### src/rtl/adder_pkg.sv
// Shared definitions for the bit-serial adder/subtractor: FSM state encodings
// and the sizing rule for the bit index counter.
package adder_pkg;

  typedef enum logic [1:0] {
    IDLE = 2'd0,
    RUN  = 2'd1,
    DONE = 2'd2
  } state_t;

  // A one-bit operand still needs a one-bit index register.
  function automatic int idx_width(input int width);
    return (width <= 1) ? 1 : $clog2(width);
  endfunction

endpackage

### src/rtl/full_adder.sv
// One-bit full adder made from two half adders whose carries are ORed.
module full_adder (
  input  logic a,
  input  logic b,
  input  logic cin,
  output logic sum,
  output logic cout
);

  logic h1_sum;
  logic h1_carry;
  logic h2_carry;

  assign h1_sum   = a ^ b;
  assign h1_carry = a & b;
  assign sum      = h1_sum ^ cin;
  assign h2_carry = h1_sum & cin;
  assign cout     = h1_carry | h2_carry;

endmodule

### src/rtl/serial_adder.sv
// Bit-serial adder/subtractor: one full-adder evaluation per clock, LSB first,
// with the assembled result published to sum/cout for a single DONE cycle.
module serial_adder
  import adder_pkg::*;
#(
  parameter int WIDTH = 8
) (
  input  logic             clk,
  input  logic             rst_n,
  input  logic             start,
  input  logic             sub,
  input  logic [WIDTH-1:0] a,
  input  logic [WIDTH-1:0] b,
  output logic [WIDTH-1:0] sum,
  output logic             cout,
  output logic             busy,
  output logic             done
);

  localparam int             IW   = idx_width(WIDTH);
  localparam logic [IW-1:0]  LAST = IW'(WIDTH - 1);

  state_t           state;
  logic [IW-1:0]    idx;
  logic             carry;
  logic [WIDTH-1:0] a_q;
  logic [WIDTH-1:0] b_q;
  logic [WIDTH-1:0] acc;
  logic [WIDTH-1:0] acc_next;
  logic             fa_sum;
  logic             fa_cout;

  full_adder u_fa (
    .a    (a_q[idx]),
    .b    (b_q[idx]),
    .cin  (carry),
    .sum  (fa_sum),
    .cout (fa_cout)
  );

  // Partial result with the current bit inserted; also the final result on the
  // last RUN edge, so sum can be loaded in the same edge that enters DONE.
  always_comb begin
    acc_next      = acc;
    acc_next[idx] = fa_sum;
  end

  // NOTE: every register, operand latches included, sits on the async reset so
  // an aborted operation leaves no stale partial state behind.
  always_ff @(posedge clk or negedge rst_n) begin
    if (!rst_n) begin
      state <= IDLE;
      idx   <= '0;
      carry <= 1'b0;
      a_q   <= '0;
      b_q   <= '0;
      acc   <= '0;
      sum   <= '0;
      cout  <= 1'b0;
      busy  <= 1'b0;
      done  <= 1'b0;
    end else begin
      // NOTE: non-blocking assignments throughout, so every branch reads the
      // pre-edge values of idx, carry and acc.
      case (state)
        IDLE: begin
          done <= 1'b0;
          if (start) begin
            a_q   <= a;
            b_q   <= sub ? ~b : b;
            carry <= sub;
            idx   <= '0;
            acc   <= '0;
            busy  <= 1'b1;
            state <= RUN;
          end
        end
        RUN: begin
          acc   <= acc_next;
          carry <= fa_cout;
          idx   <= idx + 1'b1;
          if (idx == LAST) begin
            sum   <= acc_next;
            cout  <= fa_cout;
            done  <= 1'b1;
            state <= DONE;
          end
        end
        DONE: begin
          done  <= 1'b0;
          busy  <= 1'b0;
          state <= IDLE;
        end
        default: begin
          done  <= 1'b0;
          busy  <= 1'b0;
          state <= IDLE;
        end
      endcase
    end
  end

endmodule

### config.mk
export PLATFORM = asap7
export DESIGN_NAME = serial_adder
export DESIGN_NICKNAME = d
export VERILOG_FILES = /design/src/rtl/adder_pkg.sv /design/src/rtl/full_adder.sv /design/src/rtl/serial_adder.sv
export SDC_FILE = /design/constraint.sdc
export NUM_CORES = 1
export LEC_CHECK = 0
export BUFFER_PORTS_ARGS = -buffer_cell BUFx2_ASAP7_75t_R
export CAP_MARGIN = 15
export CORE_ASPECT_RATIO = 0.75
export CORE_MARGIN = 1
export CORE_UTILIZATION = 37
export CORNER = BC
export CTS_BUF_LIST = BUFx8_ASAP7_75t_R
export CTS_CLUSTER_DIAMETER = 20
export DETAILED_ROUTE_END_ITERATION = 7
export PLACE_DENSITY = 0.68
export SKIP_LAST_GASP = 1
export SYNTH_ARGS = -nofsm -noshare
export SYNTH_HDL_FRONTEND = slang
export SYNTH_SLANG_ARGS = --single-unit
### constraint.sdc
# times in ps, capacitances in fF
create_clock -name clk -period 680 [get_ports clk]
set_input_delay 68 -clock clk [delete_from_list [all_inputs] [get_ports clk]]
set_output_delay 68 -clock clk [all_outputs]
set_load 0.5 [all_outputs]
==> Word level (Yosys, flattened, before mapping) <==
Index checks and enable logic that the tools add are counted.
{ "word_totals": {"input_bits": 20, "word_cells": 53, "regBits": 41} }
{ "op_classes": {"n_mux": 21, "eq_ne": 4, "n_reduce_logical": 8, "n_addsub": 1, "magnitude_cmp": 2, "n_bitwise": 7} }
{ "op_table": {"columns": ["op", "n"], "rows": [
  ["two-way mux 8 bit", 2],
  ["one-hot mux 8 bit (2 select lines)", 1],
  ["AND reduction 2 bit", 5],
  ["bitwise mux 8 bit", 1],
  ["inverter 8 bit", 1],
  ["two-way mux 1 bit", 7],
  ["binary-select mux 1 bit (select 3 bit)", 2],
  ["one-hot mux 3 bit (2 select lines)", 1],
  ["less-than comparator 3 x 4 -> 1 bit, second input constant", 1],
  ["two-way mux 2 bit", 2],
  ["inequality test 2 bit, second input constant", 2],
  ["one-hot mux 1 bit (2 select lines)", 2],
  ["one-hot mux 2 bit (2 select lines)", 1],
  ["adder 3 x 1 -> 3 bit, second input constant", 1],
  ["demux 1 bit (select 3 bit)", 1],
  ["equality test 3 bit, second input constant", 1],
  ["greater-or-equal comparator 3 x 1 -> 1 bit, second input constant", 1],
  ["two-way mux 3 bit", 1],
  ["bitwise AND 1 bit", 2],
  ["equality test 2 x 1 -> 1 bit, second input constant", 1],
  ["zero test 2 bit", 1],
  ["nonzero test 2 bit", 1],
  ["XOR 1 bit", 2],
  ["logical AND 1 bit", 1],
  ["other kinds (2)", 2]
]} }

==> Longest topological paths before layout <==
Gate-level depths: netlist (run 1).
{ "logic_depth": {"word_depth": 6, "ltp_mapped": 9, "ltp_nobuf": 9} }

==> Hierarchy <==
Synthesis (run 1) repeated with hierarchy kept, for this count alone.
{ "unflattened": {"cells_unflattened": 209, "area_unflattened_um2": 32.120} }
{ "by_module_without_submodules": {"columns": ["mod", "seq_area_each_um2", "instances", "area_each_um2", "cells_each"], "rows": [
  ["serial_adder", 15.163, 1, 31.770, 206],
  ["full_adder", 0.000, 1, 0.350, 3]
]} }

==> Worst setup path after synthesis (run 1) <==
No wires, ideal clock.
{ "synth_timing": {"kind": "flip-flop to flip-flop", "from": "register idx[1]", "to": "register acc[0]", "path_slack_ps": 423.8, "stages_incl_launch_ff": 9, "synth_period_minus_slack_ps": 256.2, "arrival_ps": 241.3, "t_required_ps": 665.1, "setup_time_ps": 14.9, "path_cell_list": "DFFASRHQNx1 -> BUFx2 -> AND2x2 -> AO32x1 -> AOI221x1 -> FAx1 -> INVx1 -> AND3x1 -> AO221x1"} }
{ "synth_via": {"elab_chain_len": 6} }
{ "synth_rtl": {"columns": ["item", "line", "rtl"], "rows": [
  ["start: declaration", "serial_adder.sv:24", "logic [IW-1:0] idx;"],
  ["start signal: assignment", "serial_adder.sv:81", "idx <= idx + 1'b1;"],
  ["less-than comparator 3 x 4 -> 1 bit (not written as such), or another cell as far along", "serial_adder.sv:45", "acc_next[idx] = fa_sum;"],
  ["logical AND 1 bit (not written as such), or another cell as far along", "serial_adder.sv:45", null],
  ["two-way mux 1 bit (not written as such) / XOR 1 bit (equally long branches)", "serial_adder.sv:45, full_adder.sv:14", null],
  ["demux 1 bit (select 3 bit) / XOR 1 bit (equally long branches)", "serial_adder.sv:45, full_adder.sv:16", null],
  ["bitwise mux 8 bit (*)", "serial_adder.sv:45", null],
  ["one-hot mux 8 bit (2 select lines) (*)", "serial_adder.sv:65", "case (state)"],
  ["end signal: assignment", "serial_adder.sv:79", "acc <= acc_next;"],
  ["end: declaration", "serial_adder.sv:28", "logic [WIDTH-1:0] acc;"]
]} }
Every way passes the cells marked *; elsewhere a longest branch is shown, timed or not. The select of a mux whose other input is x is not followed.
A chain may end at the register's enable or synchronous reset.

==> Worst setup path in the final report (run 1) <==
{ "layout_timing": {"from": "register idx[0]", "to": "register acc[3]"} }
The elaborated chain is that of the path after synthesis.

==> out/qor.yml, run 1 <==
final_layout:
  nFillCells: 409
  seq_area_um2: 15.2
  antenna_cells: 0
  fin_nets: 290
  final_cell_mix: "DFFASRHQNx1, TIEHIx1, BUFx2"
  drive_gt1_frac: 0.281
  syn2layout_area_growth_pct: 18.3
  multi_input_area_um2: 13.1
outcome:
  status: "complete, no violations"
route:
  vias: 1985
  wirelength_um: 528
  dr.pass1.iters: 2
  vias_per_cell: 6.09
  ant_nets: 0
  drc: 0
  wl_per_cell_um: 1.62
  drt_iter0_drc: 40
global_routing:
  overflow: 0
  grt_pass1_vias: 1798
  grtUsageTotal: 0.0550
  grt_max_degree: 41
  grt_pass1_wl_um: 866
placed_design:
  place_worst_setup_slack_ps: 370
  routabilityCongestion: 0.505
  dp_hpwl_um: 382
  place.port_buffers: 30
flow_run:
  cap_violations: 0
clock_tree:
  clock_tree.root_cell: "BUFx8"
  cts_sinks: 40
  cts_tree: "built"
  numCtsBuffers: 5
  ctsResizeCount: 0
  cts_max_path_buffers: 2
  postCtsSetupBuffers: 0
  cts_hold_buf: 0
  clkTransAtPathRegs_ps: 14
  clk_latency_ps: 38
  h-tree-depth: 2
die:
  fp-row-count: 28
  boundaryPins: 31
  coreArea_um2: 79.2
  dieWidth_um: 12.5
  die_h_um: 9.90
  start_util: 0.388
  die_area_um2: 124
logic_synthesis:
  synth_comb_area_leader: "compound AO/OA/AOI/OAI gates"
  yosysUniqueCellTypes: 27
  synthCells: 204
  seq_area_frac_synth: 0.493
  synth-seq-cells: 40
  synth-simple-area-share: 0.172
  syn_avg_cell_area_um2: 0.151
  synth_xor_xnor_area_share: 0.0417
  synthAdderAreaFrac: 0.00664
  synth_compound_area_frac: 0.207
  synth_area_um2: 30.7
  yosysWarnings: 1
timing:
  tightest_slew_ps: 137
  setup_viol: 0
  hold_viol_final: 0
  worst_hold_slack_ps: 39.6
  fin_crit_sh: 0.465
  fmax_mhz: 3160
  period_minus_slack_ps: 316
  slew_viol_final: 0
  slew_headroom: 0.572
  fin_ws_ps: 364
  fin_worst_skew_ps: 2.99
  rsz0062_at_grt: "no"
  setup_total_negative_slack_ps: 0
power:
  p_leak_nw: 16.5
  ir_worst_vdd_uv: 3420
  p_per_area_mw_per_mm2: 13100
setup_path:
  start_kind: "flop"
  cp.arrival_ps: 339
  cp_num_cells: 8
  end_kind: "flop"
  path_delay_family: "flip-flops"
  crit_chain: "INVx1 > AND2x2 > AO32x1 > AOI221x1 > FAx1 > INVx1 > AND3x1 > AO221x1"
  critical_path_class: "reg -> reg"
  rr_worst_depth: 8
  cp.required_ps: 703
  worstPathMaxFanout: 13
  crit_buf_inv: 2
  crit_slowest_cell: "DFFASRHQNx1"
  slowest_delay_ps: 75
  cp_common_cell: "INVx1"
hold_path:
  holdPathStages: 1
  hold_class: "reg -> reg"
==> where the power goes <==
part | switching [mW] | internal, mW
combinational | 0.108 | 0.113
clock | 0.0304 | 0.0408
sequential | 0.0399 | 0.145
total | 0.178 | 0.298
==> cell usage after synthesis <==
cell,n,area [µm²]
INVx1,27,1.18
AND3x1,14,1.22
BUFx12f,1,0.262
DFFASRHQNx1,40,15.2
NAND2x1,16,1.40
OA21x2,18,1.84
AND2x2,6,0.525
NOR3x1,5,0.802
BUFx2,7,0.510
FAx1,1,0.204
AO221x1,7,1.02
BUFx4f,1,0.117
BUFx3,2,0.175
NOR2x1,9,0.787
OR3x2,1,0.102
OR3x1,5,0.437
AOI221x1,2,0.408
OA211x2,2,0.233
AOI21x1,2,0.233
INVx5,1,0.102
TIEHIx1,1,0.0437
INVx2,1,0.0583
AO32x1,3,0.350
AO21x2,1,0.102
AO21x1,21,1.84
XOR2x2,8,1.28
AOI211x1,2,0.350
==> per-stage QoR <==
stage,instance area [µm²],power [mW],cells,util
after floorplan,32.5,0.379,243,-
after global placement,35.2,0.406,318,0.445
after detailed placement,35.2,0.408,318,0.445
after CTS,36.4,0.479,326,0.459
after global routing,36.4,0.494,326,0.459
final,36.4,0.477,326,0.459
==> kinds of logic after synthesis <==
group / Yosys count
AOI/OAI and AO/OA: 58
xor gates and xnor gates: 8
adders and majority gates: 1
buffers and inverters: 40
DFF: 40
other: 1
and+or+nand+nor: 56
==> path summary, 6_finish.rpt <==
path | start | end | slack [ps]
min in group asynchronous | rst_n | sum[4]$_DFFE_PN0P_ | 49
max reg2reg | idx[0]$_DFFE_PN0P_ | acc[3]$_DFFE_PN0P_ | 364
max | idx[0]$_DFFE_PN0P_ | acc[3]$_DFFE_PN0P_ | 364
max in group asynchronous | rst_n | state[0]$_DFFE_PN0P_ | 597
min reg2reg | sum[6]$_DFFE_PN0P_ | sum[6]$_DFFE_PN0P_ | 40
min | sum[6]$_DFFE_PN0P_ | sum[6]$_DFFE_PN0P_ | 40
==> cell type report <==
class / count / area share
Inverter: 29 / 0.0369
Clock inverter: 2 / 0.00321
Tie cell: 40 / 0.0481
Clock buffer: 6 / 0.0289
Multi-Input combinational cell: 123 / 0.361
Timing Repair Buffer: 30 / 0.0601
Tap cell: 56 / 0.0449
Sequential cell: 40 / 0.417
==> registers in the layout, summed over array words and instances, names as in the netlist <==
register  count
b_q           8
busy          1
cout          1
idx           3
sum           8
done          1
carry         1
state         2
a_q           8
acc           7
==> layer usage <==
layer | vias up | track usage | routed length, µm | share of wire
M7 | - | 0 | 0 | 0
M6 | 0 | 0 | 0 | 0
M5 | 0 | 0.0181 | 13 | 0.025
M4 | 17 | 0.0280 | 63 | 0.12
M3 | 120 | 0.0893 | 232 | 0.44
M2 | 1078 | 0.139 | 219 | 0.41
M1 | 770 | - | - | -
No activity file was read; power rests on OpenSTA's default activity.
==> inputs of run 2 (changes only) <==
Settings changed: ABC_AREA from default to 1, PLACE_DENSITY 0.68 to 0.7.
Clock period 680 ps to 260 ps, I/O delays scaled along.
==> run 2 against run 1 <==
  * Area after synthesis up 13%
  * First-iteration DRC count down 25%
  * Cell count rose by 17%
  * Via count increased by 11%
  * Global-route usage is 0.34 points higher
  * Design area grew 13%
  * Critical path type unchanged
  * Sequential power grew 140%
  * Critical path depth grew 2
  * Sequential cell count stayed put
==> out/qor.yml, run 2 <==
outcome:
  status: "complete, no violations"
global_routing:
  grt_max_degree: 41
  grtUsageTotal: 0.0584
  overflow: 0
  grt_pass1_wl_mm: 1.02
  grt_pass1_vias: 2072
logic_synthesis:
  yosys-top-cells-count: "DFFASRHQNx1, INVx1, NAND2x1"
  synthAdderAreaFrac: 0.00590
  synth_most_common_cell: "DFFASRHQNx1"
  synth_area_um2: 34.6
  seq_area_frac_synth: 0.438
  synth_ff_type: "DFFASRHQNx1"
  synth_comb_area_leader: "compound AO/OA/AOI/OAI gates"
  yosysTopAreaCell: "DFFASRHQNx1"
  syn_avg_cell_area_um2: 0.142
  yosysUniqueCellTypes: 24
  yosysWarnings: 1
  async_flop_share: 1.00
  synth_compound_area_frac: 0.223
  synth_xor_xnor_area_share: 0.0371
  synth-seq-cells: 40
  synthCells: 243
  yosysTopAreaCellShare: 0.438
  synth-simple-area-share: 0.192
  synthTopCellsByArea: "DFFASRHQNx1, OAI21x1, NAND2x1, AOI21x1, AO21x1"
hold_path:
  worstHoldStart: "a[6]"
  holdPathStages: 2
  hold_end: "a_q[6]$_DFFE_PN0P_"
  hold_class: "in -> reg"
placed_design:
  routabilityCongestion: 0.522
  dpl_cell_area_um2: 39.9
  place.port_buffers: 30
  dp_hpwl_um: 454
timing:
  hold_viol_final: 0
  worst_hold_slack_ps: 1.73
  fmax_mhz: 4220
  period_minus_slack_ps: 237
  fin_crit_sh: 0.912
  slew_viol_final: 0
  setup_viol: 0
  slew_headroom: 0.587
  setup_total_negative_slack_ps: 0
  rsz0062_at_grt: "no"
  tightest_slew_ps: 132
  fin_worst_skew_ps: 2.03
flow_run:
  cap_violations: 0
final_layout:
  fin_nets: 341
  antenna_cells: 0
  final_cell_mix: "DFFASRHQNx1, TIEHIx1, INVx1"
  drive_gt1_frac: 0.255
  final_area_um2: 41.1
  syn2layout_area_growth_pct: 18.8
  reg_top3: "a_q: 8 flops, b_q: 8 flops, sum: 8 flops"
route:
  wirelength_um: 610
  vias: 2207
  dr.pass1.iters: 3
  ant_nets: 0
  vias_per_cell: 5.79
  drc: 0
  drt_iter0_drc: 30
  wl_per_cell_um: 1.60
clock_tree:
  h-tree-depth: 2
  cts_max_path_buffers: 2
  cts_tree: "built"
  ctsResizeCount: 0
  cts_sinks: 40
  clk_latency_ps: 36
  cts_hold_buf: 0
  clkTransAtPathRegs_ps: 12
  numCtsBuffers: 5
  clock_tree.root_cell: "BUFx8"
  postCtsSetupBuffers: 1
power:
  p_per_area_mw_per_mm2: 36300
  ir_worst_vdd_uv: 14300
  p_leak_nw: 19.4
setup_path:
  r2r_setup_slack_ps: 23
  critical_path_class: "reg -> reg"
  worstPathMaxFanout: 10
  start_kind: "flop"
  cp.arrival_ps: 259
  r2r_start: "idx[0]$_DFFE_PN0P_"
  r2r-end: "acc[1]$_DFFE_PN0P_"
  cp.required_ps: 282
  end_kind: "flop"
  rr_worst_depth: 10
die:
  boundaryPins: 31
  coreArea_um2: 90.1
  dieWidth_um: 13.2
  fp-row-count: 30
  start_util: 0.384
  die_h_um: 10.4
  die_area_um2: 137
run 2: cell types whose count changed in the layout (fill, tap and decap cells not counted), moves of 6 or more:
cell / before / now
OA21x2: 18 / 2
BUFx3: 0 / 9
OR2x2: 0 / 6
XOR2x2: 8 / 0
AND3x1: 14 / 1
INVx1: 27 / 37
NAND2x1: 16 / 33
OAI21x1: 0 / 25
AOI21x1: 2 / 23
XNOR2x2: 0 / 8
AO221x1: 7 / 0
run 2: layout make-up:
type | count | area [µm²]
Fill cell | 483 | 49.0
Multi-Input combinational cell | 150 | 15.8
Sequential cell | 40 | 15.2
Timing Repair Buffer | 42 | 3.41
Inverter | 41 | 2.06
Tap cell | 60 | 1.75
Tie cell | 40 | 1.75
Clock buffer | 6 | 1.05
Clock inverter | 2 | 0.0875
run 2: power by group:
group / total [mW] / internal (mW) / switching (mW)
registers: 0.437 / 0.386 / 0.0513
logic: 0.872 / 0.340 / 0.532
clock network: 0.185 / 0.106 / 0.0786
total: 1.49 / 0.832 / 0.662
run 2: stage by stage:
stage	std cells	setup WS, ps	utilization	power (mW)
finish	381	23.0	0.456	1.49
global route	381	15.9	0.456	1.55
CTS	381	25.9	0.456	1.50
detailed placement	372	-43.3	0.443	1.30
global placement	372	-37.9	0.443	1.29
floorplan	282	10.0	-	1.20
run 2: worst max path at each step:
stage	startpoint	end	slack (ps)
floorplan	idx[0]$_DFFE_PN0P_	acc[1]$_DFFE_PN0P_	10
finish	idx[0]$_DFFE_PN0P_	acc[1]$_DFFE_PN0P_	23
global placement	idx[0]$_DFFE_PN0P_	sum[0]$_DFFE_PN0P_	-38
global route	idx[0]$_DFFE_PN0P_	acc[1]$_DFFE_PN0P_	16
CTS	idx[0]$_DFFE_PN0P_	acc[1]$_DFFE_PN0P_	26
detailed placement	idx[0]$_DFFE_PN0P_	acc[0]$_DFFE_PN0P_	-43
run 2: kinds of logic (layout without fill, tap and decap cells):
family,after synthesis,count (layout)
AOI/OAI and AO/OA,72,72
and+or+nand+nor,69,69
buffers and inverters,52,91
DFF,40,40
xor gates and xnor gates,8,8
adders and majority gates,1,1
other,1,40
run 2: critical path, cell delays in order, from the launching register on:
cell	delay (ps)
DFFASRHQNx1	43
BUFx3	25
NAND2x1	15
AOI21x1	11
OAI21x1	11
NAND2x1	11
FAx1	37
BUFx3	22
INVx1	20
OAI21x1	13
OAI21x1	11
run 2: per-layer routing:
layer / vias to the layer above / wire [µm] / GRT usage
M7: - / 0 / 0
M6: 0 / 0 / 0
M5: 0 / 23 / 0.0241
M4: 18 / 40 / 0.0173
M3: 95 / 268 / 0.0982
M2: 1229 / 277 / 0.150
M1: 865 / - / -
==> inputs of run 3 (changes only) <==
Settings changed: BUFFER_PORTS_ARGS -buffer_cell BUFx2_ASAP7_75t_R to default, DONT_BUFFER_PORTS from default to 1, PLACE_DENSITY 0.7 to 0.66, REMOVE_ABC_BUFFERS from default to 1.
==> run 3 against run 2 <==
  * Sequential power about the same
  * Total power decreased by 2.4%
  * Design area decreased by 3.7%
  * Global-route usage decreased by 0.18 points
  * Routed wire length decreased by 2.8%
  * First-iteration DRC count increased by 20%
  * Clock skew decreased by 0.19 ps
  * Critical path type unchanged
  * Non-clock buffer count decreased by 21
  * Die area unchanged
  * Count of clock-buffer cells in the layout unchanged
==> out/qor.yml, run 3 (synthesis gave the netlist of run 2 again) <==
die:
  die_h_um: 10.4
  fp-row-count: 30
  coreArea_um2: 90.1
  dieWidth_um: 13.2
  die_area_um2: 137
  boundaryPins: 31
  start_util: 0.384
route:
  vias_per_cell: 6.00
  drt_iter0_drc: 36
  vias: 2159
  drc: 0
  dr.pass1.iters: 2
  wirelength_um: 593
  ant_nets: 0
  wl_per_cell_um: 1.65
setup_path:
  critical_path_class: "reg -> reg"
  slowest_delay_ps: 43
  crit_path_end: "sum[4]$_DFFE_PN0P_"
  cp.required_ps: 282
  r2r-end: "sum[4]$_DFFE_PN0P_"
  crit_start: "idx[0]$_DFFE_PN0P_"
  crit_chain: "INVx1 > BUFx6f > NAND2x1 > AOI21x1 > OAI21x1 > NAND2x1 > FAx1 > BUFx3 > INVx1 > OAI21x1 > AOI21x1"
  start_kind: "flop"
  cp.arrival_ps: 260
  worstPathMaxFanout: 8
  r2r_setup_slack_ps: 22
  r2r_start: "idx[0]$_DFFE_PN0P_"
  end_kind: "flop"
  crit_slowest_cell: "DFFASRHQNx1"
  rr_worst_depth: 11
placed_design:
  place_inst: 341
  place.port_buffers: 0
  place_worst_setup_slack_ps: -45.4
  dpl_cell_area_um2: 37.6
  routabilityCongestion: 0.520
  dp_hpwl_um: 458
timing:
  fin_worst_skew_ps: 1.84
  fmax_mhz: 4210
  slew_headroom: 0.580
  slew_viol_final: 0
  setup_total_negative_slack_ps: 0
  tightest_slew_ps: 134
  rsz0062_at_grt: "no"
  setup_viol: 0
  hold_viol_final: 0
  fin_crit_sh: 0.914
  period_minus_slack_ps: 238
  fin_ws_ps: 22.3
clock_tree:
  h-tree-depth: 2
  cts_sinks: 40
  cts_tree: "built"
  ctsResizeCount: 0
  numCtsBuffers: 5
  clk_latency_ps: 37
  clock_tree.root_cell: "BUFx8"
  clkTransAtPathRegs_ps: 12
  cts_max_path_buffers: 2
power:
  p_total_mw: 1.46
  p_leak_nw: 18.4
  power_frac_seq: 0.299
  clkPwrFrac: 0.129
  p_sw_frac: 0.450
  p_per_area_mw_per_mm2: 36800
  p_comb_frac: 0.572
  p_int_mw: 0.802
  p_sw_mw: 0.657
  ir_worst_vdd_uv: 13300
outcome:
  status: "complete, no violations"
global_routing:
  grtUsageTotal: 0.0566
  overflow: 0
  grt_pass1_vias: 2032
  grt_pass1_wl_mm: 1.01
  grt_max_degree: 41
final_layout:
  stdcell_count: 360
  fin_nets: 320
  final_area_um2: 39.6
  reg_top3: "a_q: 8 flops, b_q: 8 flops, sum: 8 flops"
  drive_gt1_frac: 0.210
  final_cell_mix: "DFFASRHQNx1, TIEHIx1, INVx1"
  syn2layout_area_growth_pct: 14.5
  antenna_cells: 0
hold_path:
  worstHoldStart: "a[2]"
  hold_class: "in -> reg"
  holdPathStages: 2
flow_run:
  cap_violations: 0
==> run 3: per-stage QoR <==
| stage | hold WS, ps | util |
|---|---|---|
| after floorplan | 9.10 | - |
| after global placement | 10.1 | 0.417 |
| after detailed placement | 10.0 | 0.417 |
| after CTS | 2.15 | 0.439 |
| after global routing | 0.952 | 0.439 |
| final | 2.05 | 0.439 |
==> run 3: layout make-up <==
class                      count  area [µm²]
sequential                    40        15.2
fill                         495        50.5
timing repair buffer          21        1.87
multi-input combinational    150        15.8
clock buffer                   6        1.05
inverter                      41        2.06
tie                           40        1.75
clock inverter                 2       0.117
tap                           60        1.75
==> run 3: critical path: cells and delay by family (launching register included) <==
family                   cells  cell delay, ps
buffers and inverters        4              72
AO/OA/AOI/OAI                4              45
flip-flops                   1              43
adder cells (fa/ha/maj)      1              38
AND/OR/NAND/NOR              2              22
==> run 3: how the worst min path moves through the flow <==
stage                     slack [ps]                 end
after floorplan                    9  a_q[0]$_DFFE_PN0P_
after global placement            10    done$_DFFE_PN0P_
after detailed placement          10  sum[3]$_DFFE_PN0P_
after CTS                          2  a_q[4]$_DFFE_PN0P_
after global routing               1  a_q[2]$_DFFE_PN0P_
final                              2  a_q[2]$_DFFE_PN0P_
==> run 3: repair_timing <==
action | 4_1_cts | 5_1_grt
endpoints found under the hold margin | 49 | 0
setup buffers | 1 | 0
setup endpoints to repair | 15 | 0
hold buffers | 10 | 0
==> run 3: layer usage <==
layer,part of all wire,routed length (µm),up-vias,GRT usage
M1,-,-,823,-
M2,0.46,271,1225,0.148
M3,0.43,254,91,0.0959
M4,0.076,45,20,0.0210
M5,0.035,21,0,0.0152
M6,0,0,0,0
M7,0,0,-,0
==> run 3: power groups by stage <==
stage	logic (mW)	registers (mW)	clock network [mW]
after floorplan	0.650	0.483	0
after global routing	0.878	0.442	0.197
after global placement	0.802	0.440	0
after CTS	0.838	0.437	0.190
final	0.834	0.436	0.188
after detailed placement	0.810	0.442	0
